## src/rtl/count_event_fifo.sv

```systemverilog
// count_event_fifo: watches an upstream counter, turns overflow rising edges
// and upward threshold crossings into timestamped records, and queues them
// in a small FIFO with valid/ready pop and a saturating drop counter.
// DEPTH must be a power of two and at least 2.
module count_event_fifo #(
  parameter int unsigned WIDTH  = 8,
  parameter int unsigned DEPTH  = 4,
  parameter int unsigned TS_W   = 16,
  parameter int unsigned DROP_W = 8
) (
  input  logic                     clk,
  input  logic                     rst_n,
  input  logic [WIDTH-1:0]         count,
  input  logic                     overflow,
  input  logic [WIDTH-1:0]         thresh,
  input  logic                     thresh_en,
  output logic                     evt_valid,
  input  logic                     evt_ready,
  output logic [1:0]               evt_type,
  output logic [TS_W-1:0]          evt_ts,
  output logic [WIDTH-1:0]         evt_count,
  output logic [$clog2(DEPTH):0]   level,
  output logic [DROP_W-1:0]        drop_cnt
);

  localparam int unsigned PTR_W = $clog2(DEPTH);
  localparam int unsigned LVL_W = PTR_W + 1;

  typedef struct packed {
    logic [1:0]       etype;
    logic [TS_W-1:0]  ts;
    logic [WIDTH-1:0] cnt;
  } rec_t;

  // Timestamp and previous-sample history
  logic [TS_W-1:0]   ts_q, ts_d;
  logic              prev_ovf_q, prev_ovf_d;
  logic [WIDTH-1:0]  prev_cnt_q, prev_cnt_d;
  logic              prev_vld_q, prev_vld_d;

  // FIFO bookkeeping; head_q is a registered copy of the oldest entry
  logic [PTR_W-1:0]  wr_ptr_q, wr_ptr_d;
  logic [PTR_W-1:0]  rd_ptr_q, rd_ptr_d;
  logic [LVL_W-1:0]  level_q, level_d;
  logic [DROP_W-1:0] drop_q, drop_d;
  logic              head_vld_q, head_vld_d;
  rec_t              head_q, head_d;
  rec_t              mem_q [DEPTH];

  // Per-cycle decode
  logic              ovf_evt;
  logic              thr_evt;
  logic              push_req;
  logic              push_ok;
  logic              pop;
  logic              full;
  rec_t              push_rec;

  // Event detection, FIFO next-state and head selection
  always_comb begin
    ts_d       = ts_q;
    prev_ovf_d = prev_ovf_q;
    prev_cnt_d = prev_cnt_q;
    prev_vld_d = prev_vld_q;
    wr_ptr_d   = wr_ptr_q;
    rd_ptr_d   = rd_ptr_q;
    level_d    = level_q;
    drop_d     = drop_q;
    head_vld_d = head_vld_q;
    head_d     = head_q;
    ovf_evt    = 1'b0;
    thr_evt    = 1'b0;
    push_req   = 1'b0;
    push_ok    = 1'b0;
    pop        = 1'b0;
    full       = 1'b0;
    push_rec   = '0;

    // Overflow is edge-detected; threshold needs a valid previous sample and
    // an upward crossing, so a downward wrap never fires on its own.
    ovf_evt  = overflow & ~prev_ovf_q;
    thr_evt  = thresh_en & prev_vld_q & (prev_cnt_q < thresh) & (count >= thresh);
    push_req = rst_n & (ovf_evt | thr_evt);

    push_rec.etype = {thr_evt, ovf_evt};
    push_rec.ts    = ts_q;
    push_rec.cnt   = count;

    // A pop frees a slot in the same cycle, so a full FIFO still accepts a push
    pop     = head_vld_q & evt_ready;
    full    = (level_q == LVL_W'(DEPTH));
    push_ok = push_req & (~full | pop);

    if (push_req && full && !pop && (drop_q != {DROP_W{1'b1}})) begin
      drop_d = drop_q + DROP_W'(1);
    end

    wr_ptr_d = wr_ptr_q + PTR_W'(push_ok);
    rd_ptr_d = rd_ptr_q + PTR_W'(pop);
    level_d  = level_q + LVL_W'(push_ok) - LVL_W'(pop);

    // New head comes from storage, or straight from the incoming record when
    // it lands in the slot the read pointer moves onto.
    if (level_d == '0) begin
      head_vld_d = 1'b0;
      head_d     = '0;
    end else begin
      head_vld_d = 1'b1;
      if (push_ok && (wr_ptr_q == rd_ptr_d)) begin
        head_d = push_rec;
      end else begin
        head_d = mem_q[rd_ptr_d];
      end
    end

    ts_d       = ts_q + TS_W'(1);
    prev_ovf_d = overflow;
    prev_cnt_d = count;
    prev_vld_d = 1'b1;
  end

  // Control state with synchronous active-low reset
  always_ff @(posedge clk) begin
    if (!rst_n) begin
      ts_q       <= '0;
      prev_ovf_q <= 1'b0;
      prev_cnt_q <= '0;
      prev_vld_q <= 1'b0;
      wr_ptr_q   <= '0;
      rd_ptr_q   <= '0;
      level_q    <= '0;
      drop_q     <= '0;
      head_vld_q <= 1'b0;
      head_q     <= '0;
    end else begin
      ts_q       <= ts_d;
      prev_ovf_q <= prev_ovf_d;
      prev_cnt_q <= prev_cnt_d;
      prev_vld_q <= prev_vld_d;
      wr_ptr_q   <= wr_ptr_d;
      rd_ptr_q   <= rd_ptr_d;
      level_q    <= level_d;
      drop_q     <= drop_d;
      head_vld_q <= head_vld_d;
      head_q     <= head_d;
    end
  end

  // Record storage; contents are left alone by reset
  always_ff @(posedge clk) begin
    if (push_ok) begin
      mem_q[wr_ptr_q] <= push_rec;
    end
  end

  assign evt_valid = head_vld_q;
  assign evt_type  = head_q.etype;
  assign evt_ts    = head_q.ts;
  assign evt_count = head_q.cnt;
  assign level     = level_q;
  assign drop_cnt  = drop_q;

endmodule

```

## config.mk

```make
export PLATFORM = ihp-sg13g2
export DESIGN_NAME = count_event_fifo
export DESIGN_NICKNAME = d
export VERILOG_FILES = /design/src/rtl/count_event_fifo.sv
export SDC_FILE = /design/constraint.sdc
export NUM_CORES = 1
export LEC_CHECK = 0
export BUFFER_PORTS_ARGS = -buffer_cell sg13g2_buf_4
export CAP_MARGIN = 0
export CORE_UTILIZATION = 45
export DETAILED_ROUTE_END_ITERATION = 16
export PLACE_DENSITY_LB_ADDON = 0.25
export SYNTH_ARGS = -nofsm -noshare
export SYNTH_HDL_FRONTEND = slang
export SYNTH_SLANG_ARGS = --single-unit
```

## constraint.sdc

```tcl
create_clock -name clk -period 2.31 [get_ports clk]
set_clock_uncertainty 0.2 [all_clocks]
set_input_delay 0.462 -clock clk [delete_from_list [all_inputs] [get_ports clk]]
set_output_delay 0.462 -clock clk [all_outputs]
set_load 0.005 [all_outputs]
```

==> results of run 1 <==
kinds of logic (layout without fill, tap and decap cells):
group           Yosys count  in the layout
compound gates           76             76
flops                   172            172
mux                     139            139
simple gates            159            159
xor+xnor                 22             22
buf+inv                  93            214
other cells               1            172
per-layer routing:
layer	vias to the layer above	track usage	share of wire
Metal4	2	0.00109	0.025
Metal3	128	0.124	0.44
Metal5	-	0	0.000072
Metal1	2948	-	-
Metal2	2582	0.194	0.53
registers in the layout (all words and copies together), names as in the netlist, 3 cells and up:
signal / cells
mem_q: 104
level: 3
ts_q: 16
prev_cnt_q: 8
evt_ts: 16
evt_count: 8
drop_cnt: 8
cell usage in the layout, fill, tap and decap left out, drive strengths merged:
cell type    count
buf            188
dfrbpq         172
tiehi          172
mux2           113
nand3           39
nor2            34
o21ai           31
a221oi          29
mux4            26
inv             25
and2            19
nand2b          14
xor2            13
nand2           12
nand4           10
a21oi           10
xnor2            9
nor2b            6
nand3b           6
nor3             6
and4             5
a21o             4
nor4             4
and3             3
a22oi            2
or3              1
dlygate4sd3      1
layout make-up:
cell class | instances | area (sq um)
Clock inverter | 12 | 65.3
Fill cell | 1703 | 14600
Tie cell | 172 | 1250
Multi-Input combinational cell | 396 | 5730
Inverter | 13 | 70.8
Sequential cell | 172 | 8430
Timing Repair Buffer | 140 | 1760
Clock buffer | 49 | 1500
where the power goes:
group,total (mW),switching (mW),internal [mW]
Clock,3.04,0.965,2.07
Combinational,1.30,0.574,0.728
Sequential,4.74,0.149,4.60
Total,9.08,1.69,7.39
cells in the mapped netlist (all sizes together):
cell,count,area [sq um]
inv,13,70.8
o21ai,31,281
a221oi,29,421
a21o,4,50.8
xnor2,9,131
a21oi,10,96.2
mux4,26,991
dfrbpq,172,8430
nand4,10,109
nand2b,14,127
nand2,12,90.7
nor2b,6,54.4
and2,19,172
and3,3,38.1
nor3,6,54.4
mux2,113,2050
a22oi,2,21.7
nand3,39,354
nor4,4,87.1
tiehi,1,7.26
xor2,13,189
or3,1,12.7
nand3b,6,76.2
buf,80,1120
nor2,34,247
and4,5,72.6
final timing paths:
check | start | endpoint | slack, ns | cells past startpoint
min | count[3] | prev_cnt_q[3] | 0.06 | 2
min reg2reg | mem_q[1][22] | mem_q[1][22] | 0.11 | 1
max | prev_cnt_q[4] | evt_ts[4] | 0.29 | 10
max reg2reg | prev_cnt_q[4] | evt_ts[4] | 0.29 | 10
repair_timing:
item                      4_1_cts  5_1_grt
hold buffers                    0        1
hold endpoints to repair        0        1
setup buffers                   0        0
per-stage QoR:
stage	std cells	hold WS, ns	cell area (sq um)	util	power (mW)
2_1_floorplan	833	0.0985	16600	-	5.73
3_3_place_gp	892	0.108	17200	0.515	6.05
3_5_place_dp	892	0.109	17200	0.515	6.08
4_1_cts	953	0.0105	18800	0.562	9.11
5_1_grt	954	0.0139	18800	0.562	9.38
6_report	954	0.0570	18800	0.562	9.08
==> out/qor.yml, run 1 <==
sta:
  drv_fanout: 1
  tns_ns: 0
  rsz0062_at_grt: "no"
  min_period_over_period: 0.876
  fmax_ghz: 0.494
  relSlewSlack: 0.876
  setup_viol: 0
  worst_slack_ns: 0.286
  drv_slew: 0
  timing.final.hold_violations: 0
  period_needed_ns: 2.02
  worst_slew_pin_slew_ns: 0.310
die:
  std_cell_rows: 48
  pin_count: 59
  coreArea_sq_um: 33400
  initial_core_util: 0.459
  taps: 0
  die_y_um: 220
  dieWidth_um: 220
  die_area_sq_um: 48300
pwr:
  p_leak_nw: 1050
  p_per_area_nw_per_um2: 483
  peakVddDrop_uv: 7960
clock_tree:
  htree_levels: 5
  clk_pin_slew_ns: 0.03
  cts.sinks: 172
  tritoncts: "built"
  cts_buffers: 49
  cts_root_buf: "buf_8"
  clockBufferDepth: 3
  clk-insertion-delay-late_ns: 0.38
  ctsResizeCount: 0
detailed_routing:
  dr_wl_metal4_um: 689
  dr.pass1.iters: 6
  dr_wl_metal3_mm: 12.2
  avgRoutedWirePerCell_um: 29.0
  drt-total-wl_mm: 27.7
  route.detailed.drc: 0
  num_vias: 5660
  ant_nets: 0
  wl_metal2_mm: 14.8
  drt-initial-drc-count: 318
  vias_per_cell: 5.93
finish:
  diodes: 0
  final_nets: 965
  area_growth_pct: 22.5
  drive_above_1_share: 0.153
placement:
  port_buffers: 58
  gp_congestion: 0.461
  dp_hpwl_mm: 20.8
  dp_slack_ns: -0.0728
worst_setup_path:
  cp_top_family: "compound AO/OA/AOI/OAI gates"
  max_stage_delay_ns: 0.22
  path_class: "reg2reg"
  end_kind: "flop"
  crit_fanout: 8
  crit_buf_inv: 3
  crit_arrival_ns: 2.04
  critPathRequiredTime_ns: 2.33
  startpoint_type: "flop"
  critical-path-slowest-cell: "a21oi_2"
  path_cells: "nand2b_1 -> nand4_1 -> a21oi_1 -> a221oi_1 -> a21oi_2 -> buf_1 -> mux2_1 -> buf_2 -> buf_2 -> a221oi_1"
global_route:
  grt_util_all_layers: 0.0779
  antenna_found_initial: 0
  first_global_vias: 5988
  grt_pass1_wl_mm: 42.8
  grt_overflow: 0
  grt_start_max_net_pins: 17
logic_synthesis:
  synth.distinct_cells: 33
  yosys_warnings: 1
  synthMuxAreaShare: 0.198
  synth_xor_area_frac: 0.0208
  synth_seq_area_share: 0.549
  synth_compound_area_frac: 0.0567
  netlist_instances: 662
  yosys.area_share.simple: 0.0974
  avgSynthCellArea_sq_um: 23.2
  synth_comb_area_leader: "multiplexers"
  ys_seq_elements: 172
  netlist_area_sq_um: 15400
status:
  status: "complete, but fails checks"
  failed_checks: "fanout limit"
job:
  maxCapViolCount: 0
min_path:
  min-delay-path-class: "in2reg"
(Power assumes the default switching activity.)
==> run 2, diff against run 1 <==
- CORE_ASPECT_RATIO: not set -> 0.8
==> out/qor.yml, run 2 (same netlist as run 1, synthesis figures left out) <==
status:
  status: "complete, but fails checks"
  failed_checks: "fanout limit"
pwr:
  switching_power_mw: 1.70  # +0.73%
  switching_share: 0.188  # +0.00166
  peakVddDrop_uv: 6770  # -15%
  internal-power_mw: 7.37  # -0.37%
  p_comb_frac: 0.139  # -0.004
  p_leak_nw: 1050  # -0.16%
  pwr-share-seq: 0.524  # +0.002
  clkPwrFrac: 0.337  # +0.003
  p_per_area_nw_per_um2: 485  # +0.34%
clock_tree:
  htree_levels: 5  # unchanged
  tritoncts: "built"
  clockBufferDepth: 3  # unchanged
  cts_setup_buffers: 0  # unchanged
  ctsResizeCount: 0  # unchanged
  cts.sinks: 172  # unchanged
  cts_root_buf: "buf_8"
  ctsHoldBuffers: 0  # unchanged
  cts_buffers: 49  # unchanged
  clk-insertion-delay-late_ns: 0.37  # about the same
  clk_pin_slew_ns: 0.03  # about the same
global_route:
  first_global_vias: 6130  # +2.4%
  grt_pass1_wl_mm: 43.5  # +1.6%
  grt_util_all_layers: 0.0781  # +0.000261
  grt_overflow: 0  # unchanged
  antenna_found_initial: 0  # unchanged
  grt_start_max_net_pins: 17  # unchanged
sta:
  rsz0062_at_grt: "no"
  timing.final.hold_violations: 0  # unchanged
  drv_slew: 0  # unchanged
  period_needed_ns: 2.03  # +0.00583 ns
  relSlewSlack: 0.805  # -0.0714
  fmax_ghz: 0.493  # -0.29%
  worst_slew_pin_slew_ns: 0.489  # +0.179 ns
  setup_viol: 0  # unchanged
  drv_fanout: 1  # unchanged
  min_period_over_period: 0.878  # +0.00252
detailed_routing:
  dr_wl_metal4_um: 802  # +16%
  avgRoutedWirePerCell_um: 28.8  # -0.68%
  ant_nets: 0  # unchanged
  wl_metal2_mm: 14.3  # -2.9%
  dr.pass1.iters: 5  # -1
  vias_per_cell: 6.00  # +1.1%
  num_vias: 5732  # +1.3%
  drt-total-wl_mm: 27.5  # -0.47%
  dr_wl_metal3_mm: 12.4  # +1.5%
  route.detailed.drc: 0  # unchanged
  drt-initial-drc-count: 295  # -7.2%
worst_setup_path:
  critical-path-slowest-cell: "a21oi_2"
  path_class: "reg2reg"
  end_kind: "flop"
  startpoint_type: "flop"
  cp_top_family: "compound AO/OA/AOI/OAI gates"
  cpMostUsedCell: "a221oi_1"
  path_cells: "nand3b_1 -> nand3_1 -> a21o_1 -> a221oi_1 -> a21oi_2 -> mux2_1 -> buf_2 -> buf_1 -> a221oi_1"
  crit_fanout: 8  # unchanged
  max_stage_delay_ns: 0.25  # +0.03 ns
  crit_buf_inv: 2  # -1
  critPathRequiredTime_ns: 2.30  # -0.03 ns
  crit_arrival_ns: 2.02  # -0.02 ns
placement:
  gp_congestion: 0.444  # -3.6%
  port_buffers: 58  # unchanged
  place_area_sq_um: 17100  # -0.45%
  dp_hpwl_mm: 20.3  # -2.4%
  dp_cells: 895  # +0.34%
die:
  die_area_sq_um: 48300  # +0.17%
  pin_count: 59  # unchanged
  dieWidth_um: 242  # +9.9%
  coreArea_sq_um: 33500  # about the same
  taps: 0  # unchanged
  die_y_um: 200  # -8.9%
  initial_core_util: 0.459  # about the same
  std_cell_rows: 43  # -10%
finish:
  diodes: 0  # unchanged
  final_cell_mix: "172 x dfrbpq_1, 172 x tiehi, 113 x mux2_1"
  fin_area_sq_um: 18700  # -0.50%
  area_growth_pct: 21.8
  drive_above_1_share: 0.145  # -0.00764
  largest_register_ffs: 104  # unchanged
  final_cell_count_no_fill: 956  # +0.21%
  largest_register: "mem_q"
  final_nets: 967  # +0.21%
min_path:
  min-delay-path-class: "in2reg"
job:
  maxCapViolCount: 0  # unchanged
run 2: cell types whose count changed in the layout (fill, tap and decap cells not counted):
cell / previous run / this run
buf_8: 44 / 43
buf_16: 18 / 16
dlygate4sd3_1: 1 / 0
buf_1: 49 / 59
buf_2: 15 / 11
run 2: final timing paths:
kind	depth (start not counted)	slack (ns)	end	from
max reg2reg	9	0.28	evt_ts[14]	prev_cnt_q[6]
max	9	0.28	evt_ts[14]	prev_cnt_q[6]
min	2	0.04	prev_ovf_q	overflow
min reg2reg	1	0.11	mem_q[3][1]	mem_q[3][1]
run 2: power groups by stage:
stage / Combinational (mW) / Sequential, mW / Clock, mW
2_1_floorplan: 1.01 / 4.72 / 0
3_3_place_gp: 1.23 / 4.77 / 0
3_5_place_dp: 1.25 / 4.79 / 0
4_1_cts: 1.26 / 4.75 / 3.08
5_1_grt: 1.36 / 4.78 / 3.22
6_report: 1.26 / 4.75 / 3.05
run 2: per-layer routing:
| metal | vias up | part of all wire | global-route usage |
|---|---|---|---|
| Metal2 | 2636 | 0.52 | 0.190 |
| Metal3 | 153 | 0.45 | 0.128 |
| Metal5 | - | 0 | 0 |
| Metal4 | 0 | 0.029 | 0.00166 |
| Metal1 | 2943 | - | - |
run 2: area by class of cell:
type / count / area (sq um)
Clock buffer: 49 / 1500
Clock inverter: 12 / 65.3
Fill cell: 1733 / 14800
Inverter: 13 / 70.8
Multi-Input combinational cell: 396 / 5730
Sequential cell: 172 / 8430
Tie cell: 172 / 1250
Timing Repair Buffer: 142 / 1660
run 2: per-stage QoR:
| step | setup slack [ns] | TNS [ns] | total power [mW] | utilization | hold WS (ns) |
|---|---|---|---|---|---|
| global route | 0.169 | 0 | 9.36 | 0.559 | 0.0104 |
| global placement | 0.00311 | 0 | 6.00 | 0.512 | 0.108 |
| floorplan | 0.292 | 0 | 5.73 | - | 0.0985 |
| finish | 0.281 | 0 | 9.07 | 0.559 | 0.0438 |
| CTS | 0.296 | 0 | 9.09 | 0.559 | 0.0216 |
| detailed placement | -0.0539 | -1.14 | 6.04 | 0.512 | 0.110 |
==> run 3, diff against run 2 <==
- CORE_UTILIZATION: 45 -> 25
- CTS_CLUSTER_SIZE: not set -> 7
- MAX_ROUTING_LAYER: not set -> Metal4
==> out/qor.yml, run 3 (same netlist as run 1, synthesis figures left out) <==
sta:
  worst_slew_pin_slew_ns: 0.424  # -0.0650 ns
  relSlewSlack: 0.831  # +0.0259
  period_needed_ns: 2.00  # -0.0323 ns
  min_period_over_period: 0.865  # -0.0140
  rsz0062_at_grt: "no"
  whs_ns: 0.0450  # +0.00117 ns
  tns_ns: 0  # unchanged
  drv_slew: 0  # unchanged
  setup_viol: 0  # unchanged
  fmax_ghz: 0.501  # +1.6%
  drv_fanout: 1  # unchanged
  timing.final.hold_violations: 0  # unchanged
pwr:
  clkPwrFrac: 0.338  # about the same
  switching_share: 0.190  # +0.00207
  internal-power_mw: 7.39  # +0.33%
  p_total_mw: 9.12  # +0.61%
  p_leak_nw: 2730  # +160%
  p_per_area_nw_per_um2: 486  # +0.18%
  switching_power_mw: 1.73  # +1.7%
  peakVddDrop_uv: 7330  # +8.3%
  pwr-share-seq: 0.520  # -0.004
  p_comb_frac: 0.142  # +0.003
clock_tree:
  cts_setup_buffers: 0  # unchanged
  clockBufferDepth: 3  # unchanged
  cts_buffers: 49  # unchanged
  cts.sinks: 172  # unchanged
  cts_root_buf: "buf_8"
  clk_pin_slew_ns: 0.03  # about the same
  ctsResizeCount: 0  # unchanged
  tritoncts: "built"
  htree_levels: 5  # unchanged
  clk-insertion-delay-late_ns: 0.37  # about the same
  ctsHoldBuffers: 0  # unchanged
die:
  initial_core_util: 0.253  # -0.205
  die_y_um: 257  # +28%
  std_cell_rows: 58  # +35%
  die_area_sq_um: 80100  # +66%
  pin_count: 59  # unchanged
  coreArea_sq_um: 60600  # +81%
  taps: 0  # unchanged
  dieWidth_um: 312  # +29%
global_route:
  grt_start_max_net_pins: 17  # unchanged
  first_global_vias: 6008  # -2.0%
  antenna_found_initial: 0  # unchanged
  grt_pass1_wl_mm: 43.6  # +0.36%
  grt_util_all_layers: 0.0667  # -0.0114
  grt_overflow: 0  # unchanged
worst_setup_path:
  path_cells: "nand2b_1 -> nand4_1 -> a21oi_1 -> a221oi_1 -> a21oi_2 -> buf_1 -> buf_1 -> o21ai_1 -> a221oi_1"
  max_stage_delay_ns: 0.25  # about the same
  crit_fanout: 8  # unchanged
  crit_arrival_ns: 2.03  # about the same
  critical-path-slowest-cell: "buf_1"
  end_kind: "flop"
  critPathRequiredTime_ns: 2.34  # +0.04 ns
  crit_buf_inv: 2  # unchanged
  cp_top_family: "compound AO/OA/AOI/OAI gates"
  startpoint_type: "flop"
  path_class: "reg2reg"
finish:
  area_growth_pct: 22.4
  largest_register_ffs: 104  # unchanged
  fin_area_sq_um: 18800  # +0.43%
  final_cell_count_no_fill: 961  # +0.52%
  largest_register: "mem_q"
  final_cell_mix: "172 x dfrbpq_1, 172 x tiehi, 113 x mux2_1"
  drive_above_1_share: 0.151  # +0.00549
  final_nets: 972  # +0.52%
  ff_latch_area_sq_um: 8430  # unchanged
  diodes: 0  # unchanged
  multi_input_area_sq_um: 5730  # unchanged
  num-fill-cells: 3916  # +130%
status:
  failed_checks: "fanout limit"
  status: "complete, but fails checks"
detailed_routing:
  vias_per_cell: 5.62  # -6.2%
  dr.pass1.iters: 4  # -1
  route.detailed.drc: 0  # unchanged
  ant_nets: 0  # unchanged
  drt-initial-drc-count: 204  # -31%
  avgRoutedWirePerCell_um: 30.5  # +5.8%
  drt-total-wl_mm: 29.3  # +6.3%
  num_vias: 5403  # -5.7%
placement:
  dp_hpwl_mm: 21.4  # +5.6%
  gp_congestion: 0.566  # +27%
  place_area_sq_um: 17200  # +0.47%
  port_buffers: 58  # unchanged
  dp_cells: 900  # +0.56%
min_path:
  min-delay-path-class: "in2reg"
job:
  maxCapViolCount: 0  # unchanged
==> run 3: through the flow <==
step                      setup WS [ns]  utilization
final                             0.313        0.310
after global routing              0.102        0.310
after CTS                         0.291        0.310
after detailed placement        -0.0503        0.284
after global placement          -0.0107        0.284
after floorplan                   0.292            -
==> run 3: worst paths after layout <==
| kind | slack (ns) | to | start | depth (start not counted) |
|---|---|---|---|---|
| worst min register to register | 0.07 | ts_q[0] | ts_q[0] | 1 |
| worst max-delay path | 0.31 | evt_ts[7] | prev_cnt_q[6] | 9 |
| worst max register to register | 0.31 | evt_ts[7] | prev_cnt_q[6] | 9 |
| worst min-delay path | 0.04 | prev_ovf_q | overflow | 2 |
==> run 3: final cells by class <==
| class | instances | area share |
|---|---|---|
| timing repair buffer | 147 | 0.0928 |
| clock buffer | 49 | 0.0801 |
| tie | 172 | 0.0665 |
| multi-input combinational | 396 | 0.305 |
| sequential | 172 | 0.449 |
| inverter | 13 | 0.00377 |
| clock inverter | 12 | 0.00348 |
==> run 3: power by group through the flow <==
stage                     Sequential, mW  Clock (mW)  Combinational, mW
after floorplan                     4.72           0               1.01
after CTS                           4.75        3.13               1.32
final                               4.74        3.08               1.30
after global routing                4.77        3.26               1.41
after detailed placement            4.78           0               1.31
after global placement              4.79           0               1.31
==> run 3: routing by layer <==
layer / wire (um) / part of all wire / GRT usage / vias up
Metal3: 14900 / 0.51 / 0.0906 / 22
Metal5: 0 / 0 / - / -
Metal1: - / - / - / 2949
Metal4: 105 / 0.0036 / 0 / 0
Metal2: 14200 / 0.49 / 0.103 / 2432
